## config.mk

```make
export PLATFORM = asap7
export DESIGN_NAME = reg_bank
export DESIGN_NICKNAME = d
export VERILOG_FILES = /design/src/rtl/reg_bank.sv
export SDC_FILE = /design/constraint.sdc
export NUM_CORES = 1
export LEC_CHECK = 0
export ABC_AREA = 1
export ABC_CLOCK_PERIOD_IN_PS = 355
export BUFFER_PORTS_ARGS = -buffer_cell BUFx3_ASAP7_75t_R
export CORE_ASPECT_RATIO = 0.8
export CORE_UTILIZATION = 60
export CORNER = TC
export DETAILED_ROUTE_END_ITERATION = 8
export PLACE_DENSITY = 0.89
export RECOVER_POWER = 50
export SLEW_MARGIN = 25
export SYNTH_ARGS = -nofsm -noshare
export SYNTH_HDL_FRONTEND = slang
export SYNTH_SLANG_ARGS = --single-unit
```

## constraint.sdc

```tcl
# times in ps, capacitances in fF
create_clock -name clk -period 355 [get_ports clk]
set_input_delay 53.25 -clock clk [delete_from_list [all_inputs] [get_ports clk]]
set_output_delay 53.25 -clock clk [all_outputs]
set_load 10 [all_outputs]
```

## src/rtl/reg_bank.sv

```systemverilog
`default_nettype none
// ============================================================================
// Module   : reg_bank
// Purpose  : General-purpose register bank of NUM_REGS x WIDTH registers.
//            Registers are loaded from the shared bus, read asynchronously,
//            modified in place by unary ops (CLR/INC/DEC/SHL), and exchanged
//            pairwise by a four-state swap sequencer with busy/done handshake.
// Ports    : clk       - clock, rising edge
//            rst       - asynchronous reset, active low
//            bus       - write data
//            wr_en     - load bus into R[wr_addr]
//            wr_addr   - write address
//            op_en     - apply op_code to R[op_addr]
//            op_code   - 00 CLR, 01 INC, 10 DEC, 11 SHL
//            op_addr   - operation address
//            swap_req  - start swap of R[swap_a] and R[swap_b]
//            swap_a/b  - swap operands
//            rd_addr   - read address
//            rd_data   - combinational R[rd_addr], 0 when out of range
//            busy      - swap sequencer not idle
//            swap_done - one-cycle pulse when a swap completes
//            ovf       - registered, one cycle after INC/DEC/SHL overflow
// Options  : REG_BANK_SAT_EN - INC/DEC saturate instead of wrapping
// Revision : 1.0 - initial release
// ============================================================================
module reg_bank #(
  parameter  int WIDTH    = 3,
  parameter  int NUM_REGS = 4,
  localparam int AW       = $clog2(NUM_REGS)
) (
  input  logic             clk,
  input  logic             rst,
  input  logic [WIDTH-1:0] bus,
  input  logic             wr_en,
  input  logic [AW-1:0]    wr_addr,
  input  logic             op_en,
  input  logic [1:0]       op_code,
  input  logic [AW-1:0]    op_addr,
  input  logic             swap_req,
  input  logic [AW-1:0]    swap_a,
  input  logic [AW-1:0]    swap_b,
  input  logic [AW-1:0]    rd_addr,
  output logic [WIDTH-1:0] rd_data,
  output logic             busy,
  output logic             swap_done,
  output logic             ovf
);

  typedef enum logic [1:0] {
    S_IDLE   = 2'd0,
    S_LOAD_T = 2'd1,
    S_MOVE_A = 2'd2,
    S_MOVE_B = 2'd3
  } state_e;

  logic [WIDTH-1:0] regs_q [NUM_REGS];
  logic [WIDTH-1:0] regs_d [NUM_REGS];
  logic [WIDTH-1:0] tmp_q, tmp_d;
  logic [AW-1:0]    a_q, a_d, b_q, b_d;
  state_e           state_q, state_d;
  logic             swap_done_q, swap_done_d;
  logic             ovf_q, ovf_d;

  // Operand selection and op result; out-of-range addresses never hit.
  logic [WIDTH-1:0] op_val, op_res, rb_val;
  logic             op_hit, op_ovf, sa_hit, sb_hit, op_apply;

  always_comb begin
    rd_data = '0;
    op_val  = '0;
    op_hit  = 1'b0;
    sa_hit  = 1'b0;
    sb_hit  = 1'b0;
    rb_val  = '0;
    for (int i = 0; i < NUM_REGS; i++) begin
      if (rd_addr == AW'(i)) rd_data = regs_q[i];
      if (op_addr == AW'(i)) begin
        op_val = regs_q[i];
        op_hit = 1'b1;
      end
      if (swap_a == AW'(i)) sa_hit = 1'b1;
      if (swap_b == AW'(i)) sb_hit = 1'b1;
      if (b_q == AW'(i)) rb_val = regs_q[i];
    end
  end

  always_comb begin
    op_res = op_val;
    op_ovf = 1'b0;
    case (op_code)
      2'b00: op_res = '0;
      2'b01: begin
        op_ovf = &op_val;
`ifdef REG_BANK_SAT_EN
        op_res = op_ovf ? op_val : op_val + WIDTH'(1);
`else
        op_res = op_val + WIDTH'(1);
`endif
      end
      2'b10: begin
        op_ovf = (op_val == '0);
`ifdef REG_BANK_SAT_EN
        op_res = op_ovf ? op_val : op_val - WIDTH'(1);
`else
        op_res = op_val - WIDTH'(1);
`endif
      end
      default: begin
        op_ovf = op_val[WIDTH-1];
        op_res = {op_val[WIDTH-2:0], 1'b0};
      end
    endcase
  end

  // A same-address write takes priority and suppresses the op entirely,
  // including its overflow flag.
  assign op_apply = (state_q == S_IDLE) && op_en && op_hit &&
                    !(wr_en && (wr_addr == op_addr));

  always_comb begin
    regs_d      = regs_q;
    tmp_d       = tmp_q;
    a_d         = a_q;
    b_d         = b_q;
    state_d     = state_q;
    swap_done_d = 1'b0;
    ovf_d       = op_apply && op_ovf;
    case (state_q)
      S_IDLE: begin
        for (int i = 0; i < NUM_REGS; i++) begin
          if (op_apply && (op_addr == AW'(i))) regs_d[i] = op_res;
          if (wr_en && (wr_addr == AW'(i)))    regs_d[i] = bus;
        end
        // Swaps naming a nonexistent register are dropped outright.
        if (swap_req && sa_hit && sb_hit) begin
          a_d     = swap_a;
          b_d     = swap_b;
          state_d = S_LOAD_T;
        end
      end
      S_LOAD_T: begin
        for (int i = 0; i < NUM_REGS; i++)
          if (a_q == AW'(i)) tmp_d = regs_q[i];
        state_d = S_MOVE_A;
      end
      S_MOVE_A: begin
        for (int i = 0; i < NUM_REGS; i++)
          if (a_q == AW'(i)) regs_d[i] = rb_val;
        state_d = S_MOVE_B;
      end
      default: begin
        for (int i = 0; i < NUM_REGS; i++)
          if (b_q == AW'(i)) regs_d[i] = tmp_q;
        swap_done_d = 1'b1;
        state_d     = S_IDLE;
      end
    endcase
  end

  always_ff @(posedge clk or negedge rst) begin
    if (!rst) begin
      for (int i = 0; i < NUM_REGS; i++) regs_q[i] <= '0;
      tmp_q       <= '0;
      a_q         <= '0;
      b_q         <= '0;
      state_q     <= S_IDLE;
      swap_done_q <= 1'b0;
      ovf_q       <= 1'b0;
    end else begin
      regs_q      <= regs_d;
      tmp_q       <= tmp_d;
      a_q         <= a_d;
      b_q         <= b_d;
      state_q     <= state_d;
      swap_done_q <= swap_done_d;
      ovf_q       <= ovf_d;
    end
  end

  assign busy      = (state_q != S_IDLE);
  assign swap_done = swap_done_q;
  assign ovf       = ovf_q;

endmodule
`default_nettype wire
```

==> reports/results.txt, run 1 <==
status: finished, final reports clean
fmax: 3.08 GHz
Final Hold Viols: 0
crit end category: register
sequential area share after synthesis: 27.2%
number of max-cap violations: 0
Initial Util: 63.7%
top cell type by total area after synthesis: DFFASRHQNx1
Synth Flop Type: DFFASRHQNx1
total track usage: 10.4%
CP startpoint: regs_q[9]$_DFFE_PN0P_
fin nets: 342
Clock Root Buffer: BUFx2
Clock power frac: 4.8%
placed cell area: 36.3 um^2
drt first pass iters: 3
maximum clock insertion buffer count: 2
Async S/R FF share, synth: 100%
largest net degree at the start of global routing: 24
number of setup violations in the final report: 0
top-level I/O count: 26
worst-path fanout max: 5
CP Data Arrival Time: 359 ps
Area Overhead vs Synth: 14.1%
Slew @ Worst Pin: 106 ps
H-tree Lvls: 1
HPWL Detailed: 582 um
row cnt: 23
Internal: 0.000369 W
Remaining Overflow, GRT: 0
Worst R2R End: regs_q[11]$_DFFE_PN0P_
CTS resizes: 0
commonest non-fill, non-tap cells in the layout: 35 x INVx1, 35 x BUFx3, 29 x NOR2x1
total wire length: 716 um
Vias/cell: 7.24
drc violations: 0
die area: 86.8 um^2
Yosys cell types: 37
reg2reg start: regs_q[9]$_DFFE_PN0P_
vias: 2,650
Iter 0 DRT Violations: 76
Final Cell Area: 36.6 um^2
Die Span Y: 8.54 um
WL/cell: 1.96 um
core area: 50.3 um^2
Gate power share: 72.2%
Synth Register Bits: 23
PwrDens: 20,600 nW/um^2
global-route wire length before repair: 1.12 mm
GP Congestion: 0.605
total of warnings raised by yosys: 1
RSZ-0062 raised after global routing: false
vias in the first global route: 2,302
Post-Syn Area: 32.1 um^2
Post-Syn Instances: 267
Hold Path Class: in2reg
Sw Ratio: 51.0%
Slew headroom: 66.9%
hold_buf cts: 0
Total Neg Setup Slack: 0 ps
CP Class: reg2reg
Worst Reg-to-Reg Cells: 9
Setup Buffers After CTS: 0
Worst EP required: 389 ps
Leakage: 24.2 nW
Final period util: 91.5%
hold slack: 21.1 ps
Ant. Diodes: 0
clk sinks: 23
largest cells by area after synthesis: DFFASRHQNx1 27%, NOR2x1 7.9%, NAND2x1 6.5%
Syn Area/Cell: 0.120 um^2
P_sw: 0.000385 W
final antenna-violating net count: 0
last element of the critical path: regs_q[11]$_DFFE_PN0P_
Peak VDD IR: 7320 uV
min cycle time layout: 325 ps
Num CTS Buffers: 3
clock slew at reported path FFs: 42 ps
Die W: 10.2 um
Final Max Tran Viols: 0
Worst setup SP type: register
FF-to-FF setup slack: 30 ps
Worst-Skew Late Latency: 51 ps
part of the power in registers: 23.0%
port bufs: 25
Fillers: 289
share of cells above drive strength 1: 27.5%
top-area cell type share of the netlist area: 27.2%
CTS tree: done
clk_skew: 5.32 ps
Final Power: 0.000754 W
-- logic make-up (layout without fill, tap and decap cells) --
group | Yosys count | after routing | synth area share (%)
AO/OA/AOI/OAI | 91 | 91 | 32.1
XOR/XNOR | 3 | 3 | 1.59
adder cells (fa/ha/maj) | 1 | 1 | 0.637
buffers and inverters | 54 | 85 | 10.6
flip-flops | 23 | 23 | 27.2
other | 1 | 23 | 0.136
AND/OR/NAND/NOR | 94 | 94 | 27.7
-- cell usage after synthesis, types with 2 or more instances --
| cell | n |
|---|---|
| AOI22x1 | 7 |
| XOR2x1 | 2 |
| BUFx3 | 3 |
| OA21x2 | 19 |
| OAI22x1 | 6 |
| AND2x2 | 3 |
| INVx2 | 5 |
| NOR2x1 | 29 |
| DFFASRHQNx1 | 23 |
| BUFx6f | 4 |
| NOR2x2 | 3 |
| OAI21x1 | 13 |
| AND3x1 | 13 |
| NOR3x1 | 4 |
| AO21x1 | 21 |
| OA211x2 | 5 |
| AOI21x1 | 11 |
| BUFx2 | 3 |
| INVx1 | 34 |
| OA22x2 | 3 |
| OR3x1 | 13 |
| AO221x1 | 3 |
| NAND2x1 | 24 |
| INVx3 | 3 |
-- registers in the layout, summed over array words and instances, names as in the netlist --
register and cells:
state_q 2, regs_q 12, swap_done 1, ovf 1, tmp_q 3, a_q 2, b_q 2
-- per-stage QoR --
step	utilization, %	std cells	worst slack (ps)
after floorplan	-	289	44.9
after global placement	72.1	361	23.7
after detailed placement	72.1	361	16.0
after CTS	72.7	365	30.9
after global routing	72.8	366	23.8
final	72.8	366	30.2
-- per-layer routing --
metal | routed length, um | track usage (%)
M7 | 0 | 0
M6 | 0 | 0
M5 | 20 | 1.75
M4 | 124 | 3.40
M3 | 331 | 20.1
M2 | 240 | 25.6
-- layout make-up --
type                       count  area, um^2  share of cell area [%]
tie                           23        1.01                    2.75
clock buffer                   4       0.292                   0.797
tap                           46        1.34                    3.67
sequential                    23        8.72                    23.8
timing repair buffer          38        3.28                    8.96
inverter                      43        2.07                    5.66
multi-input combinational    189        19.9                    54.3
-- power groups by stage --
stage / clock [W] / sequential, W / combinational (W)
2_1_floorplan: 0 / 0.000170 / 0.000473
3_3_place_gp: 0 / 0.000175 / 0.000532
3_5_place_dp: 0 / 0.000176 / 0.000539
4_1_cts: 0.0000353 / 0.000173 / 0.000540
5_1_grt: 0.0000368 / 0.000175 / 0.000562
6_report: 0.0000360 / 0.000174 / 0.000544
-- how the worst min path moves through the flow --
stage | slack (ps) | start | end | cells after the start
after floorplan | 32 | rst | a_q[0]$_DFFE_PN0P_ | 0
after global placement | 62 | tmp_q[0]$_DFFE_PN0P_ | tmp_q[0]$_DFFE_PN0P_ | 1
after detailed placement | 62 | rst | a_q[1]$_DFFE_PN0P_ | 1
after CTS | 1 | rst | a_q[1]$_DFFE_PN0P_ | 1
after global routing | 22 | swap_req | state_q[0]$_DFFE_PN0P_ | 2
final | 21 | swap_req | state_q[0]$_DFFE_PN0P_ | 2
-- critical path, cell delays in order (launching register included) --
cell         delay [ps]
DFFASRHQNx1          89
OR3x1                37
AO32x1               39
FAx1                 36
INVx1                19
NOR3x1               18
OAI21x1              12
NAND2x1              27
OAI21x1              16
AOI21x1              13
No activity file was read; power rests on OpenSTA's default activity.
==> run 2, diff against run 1 <==
Settings changed: ABC_AREA 1 to not set.
==> reports/results.txt, run 2 <==
status: finished, final reports clean (unchanged)
largest net degree at the start of global routing: 24 (unchanged)
hold_buf cts: 0 (unchanged)
post-synthesis xor/xnor area fraction: 2.10% (was 1.59%)
drc violations: 0 (unchanged)
total track usage: 10.5% (was 10.4%)
Worst setup SP type: register (unchanged)
Clock Root Buffer: BUFx2 (unchanged)
FF-to-FF setup slack: 23 ps (was 30 ps)
Final Power: 0.000723 W (was 0.000754 W)
worst-path fanout max: 4 (was 5)
row cnt: 23 (unchanged)
Synth Flop Type: DFFASRHQNx1 (unchanged)
Synth Register Bits: 23 (unchanged)
Final Max Tran Viols: 0 (unchanged)
Fillers: 299 (was 289)
Top reg by flops: regs_q (unchanged)
most common cell in the netlist: NAND2x1 (was INVx1)
clk_skew: 4.62 ps (was 5.32 ps)
Final period util: 93.5% (was 91.5%)
most common cell after layout, fill and taps aside: BUFx3
top-area cell type share of the netlist area: 27.9% (was 27.2%)
reg2reg start: regs_q[3]$_DFFE_PN0P_ (was regs_q[9]$_DFFE_PN0P_)
maximum clock insertion buffer count: 2 (unchanged)
Setup Buffers After CTS: 0 (unchanged)
CP Class: reg2reg (unchanged)
fin nets: 338 (was 342)
total of warnings raised by yosys: 1 (unchanged)
hold slack: 12.3 ps (was 21.1 ps)
final antenna-violating net count: 0 (unchanged)
Remaining Overflow, GRT: 0 (unchanged)
Worst EP required: 385 ps (was 389 ps)
Syn Area/Cell: 0.118 um^2 (was 0.120 um^2)
final setup margin: 23.0 ps (was 30.2 ps)
commonest non-fill, non-tap cells in the layout: 40 x BUFx3, 32 x NAND2x1, 31 x INVx1 (was 35 x INVx1, 35 x BUFx3, 29 x NOR2x1)
share of cells above drive strength 1: 31.6% (was 27.5%)
vias: 2,716 (was 2,650)
RSZ-0062 raised after global routing: false (unchanged)
port bufs: 25 (unchanged)
Die W: 10.1 um (was 10.2 um)
DR WL M3: 334 um (was 331 um)
total wire length: 694 um (was 716 um)
max reg flops: 12 (unchanged)
Total Neg Setup Slack: 0 ps (unchanged)
Slew headroom: 64.8% (was 66.9%)
HPWL Detailed: 546 um (was 582 um)
fmax: 3.01 GHz (was 3.08 GHz)
Post-synth top cells: 32 x NAND2x1, 31 x INVx1, 26 x AO21x1, 24 x OA211x2, 23 x DFFASRHQNx1 (was 34 x INVx1, 29 x NOR2x1, 24 x NAND2x1, 23 x DFFASRHQNx1, 21 x AO21x1)
largest cells by area after synthesis: DFFASRHQNx1 28%, NAND2x1 9.0%, OA211x2 9.0% (was DFFASRHQNx1 27%, NOR2x1 7.9%, NAND2x1 6.5%)
compound-gate portion of the synthesized area: 31.2% (was 32.1%)
die area: 85.1 um^2 (was 86.8 um^2)
Vias/cell: 7.50 (was 7.24)
crit path max-delay cell type: DFFASRHQNx1 (unchanged)
crit end category: register (unchanged)
CTS resizes: 0 (unchanged)
min cycle time layout: 332 ps (was 325 ps)
sequential area share after synthesis: 27.9% (was 27.2%)
CP dominant cell by count: INVx1 (was OAI21x1)
drt first pass iters: 4 (was 3)
Leakage: 24.6 nW (was 24.2 nW)
multi-input combinational cell area: 19.6 um^2 (was 19.9 um^2)
DRT M2 WL: 238 um (was 240 um)
GP Congestion: 0.552 (was 0.605)
CP Data Arrival Time: 362 ps (was 359 ps)
vias in the first global route: 2,331 (was 2,302)
WL/cell: 1.92 um (was 1.96 um)
Worst Reg-to-Reg Cells: 10 (was 9)
Die Span Y: 8.45 um (was 8.54 um)
core area: 49.6 um^2 (was 50.3 um^2)
number of setup violations in the final report: 0 (unchanged)
largest family of logic cells by synthesized area: compound AO/OA/AOI/OAI gates (unchanged)
top-level I/O count: 26 (unchanged)
CTS tree: done (unchanged)
clock slew at reported path FFs: 39 ps (was 42 ps)
Hold Path Class: in2async (was in2reg)
number of max-cap violations: 0 (unchanged)
Worst R2R End: regs_q[7]$_DFFE_PN0P_ (was regs_q[11]$_DFFE_PN0P_)
global-route wire length before repair: 1.11 mm (was 1.12 mm)
PwrDens: 20,000 nW/um^2 (was 20,600 nW/um^2)
Post-Syn Instances: 265 (was 267)
Worst-Skew Late Latency: 49 ps (was 51 ps)
Iter 0 DRT Violations: 74 (was 76)
routed wire length on M4: 109 um (was 124 um)
Area Overhead vs Synth: 15.4% (was 14.1%)
top cell type by total area after synthesis: DFFASRHQNx1 (unchanged)
clk sinks: 23 (unchanged)
simple logic cell fraction of the synthesized area: 28.7% (was 27.7%)
dpl ws: 4.93 ps (was 16.0 ps)
Yosys cell types: 31 (was 37)
H-tree Lvls: 1 (unchanged)
Ant. Diodes: 0 (unchanged)
Async S/R FF share, synth: 100% (unchanged)
Initial Util: 63.0% (was 63.7%)
Num CTS Buffers: 3 (unchanged)
Slew @ Worst Pin: 113 ps (was 106 ps)
FF+latch area: 8.72 um^2 (unchanged)
Final Hold Viols: 0 (unchanged)
Adder-Cell Fraction of Synth Area: 0.653% (was 0.637%)
crit path cell chain: INVx1 -> OA211x2 -> AO21x1 -> INVx1 -> FAx1 -> INVx1 -> NOR2x1 -> NOR3x1 -> AO221x1 -> AOI22x1 (was OR3x1 -> AO32x1 -> FAx1 -> INVx1 -> NOR3x1 -> OAI21x1 -> NAND2x1 -> OAI21x1 -> AOI21x1)
Critical Path Max Stage Delay: 67 ps (was 89 ps)
largest registers: regs_q (12), tmp_q (3) (unchanged)
Peak VDD IR: 8030 uV (was 7320 uV)
Post-Syn Area: 31.2 um^2 (was 32.1 um^2)
[run 2: cell count changes after synthesis, sizes merged, moves of 8 or more]
cell,delta
OAI21,-10
NOR2,-11
OA211,+19
OA21,-9
AND2,+8
INV,-11
[run 2: how the worst max path moves through the flow]
stage / startpoint / endpoint / slack (ps) / cells after the start
3_5_place_dp: op_addr[0] / regs_q[7]$_DFFE_PN0P_ / 5 / 11
4_1_cts: regs_q[3]$_DFFE_PN0P_ / regs_q[7]$_DFFE_PN0P_ / 26 / 10
3_3_place_gp: op_addr[0] / regs_q[1]$_DFFE_PN0P_ / 16 / 11
6_report: regs_q[3]$_DFFE_PN0P_ / regs_q[7]$_DFFE_PN0P_ / 23 / 10
2_1_floorplan: regs_q[6]$_DFFE_PN0P_ / regs_q[2]$_DFFE_PN0P_ / 20 / 10
5_1_grt: regs_q[3]$_DFFE_PN0P_ / regs_q[7]$_DFFE_PN0P_ / 13 / 10
[run 2: stage by stage]
step           area (um^2)  instances  util (%)
2_1_floorplan         32.2        287         -
3_3_place_gp          35.9        358      72.3
3_5_place_dp          35.9        358      72.3
4_1_cts               36.2        362      72.9
5_1_grt               36.1        362      72.6
6_report              36.1        362      72.6
[run 2: cell families after synthesis]
family | after synthesis
DFF | 23
xor gates and xnor gates | 4
AOI/OAI and AO/OA | 86
adders and majority gates | 1
buffers and inverters | 50
and+or+nand+nor | 100
other | 1
[run 2: area by class of cell]
class | instances | share of cell area (%)
Multi-Input combinational cell | 191 | 54.3
Sequential cell | 23 | 24.2
Timing Repair Buffer | 43 | 10.3
Inverter | 32 | 3.92
Tap cell | 46 | 3.72
Tie cell | 23 | 2.79
Clock buffer | 4 | 0.809
[run 2: per-layer routing]
layer  global-route usage [%]  vias to the layer above  part of all wire (%)
M1                          -                     1005                     -
M2                       24.0                     1416                    34
M3                       21.5                      280                    48
M4                       2.91                       15                    16
M5                       2.34                        0                   1.6
M6                          0                        0                     0
M7                          0                        -                     0
[run 2: power by group]
group | internal, W | leakage [nW] | switching [W] | total (W)
logic | 0.000238 | 20.2 | 0.000268 | 0.000506
clock network | 0.0000115 | 0.273 | 0.0000231 | 0.0000346
registers | 0.000134 | 4.13 | 0.0000476 | 0.000182
[run 2: worst max-delay path, delay by kind of cell (launching register included)]
| kind | cells | cell delay, ps |
|---|---|---|
| compound gates | 4 | 114 |
| flops | 1 | 67 |
| buf+inv | 3 | 53 |
| fa+ha+maj | 1 | 42 |
| simple gates | 2 | 37 |
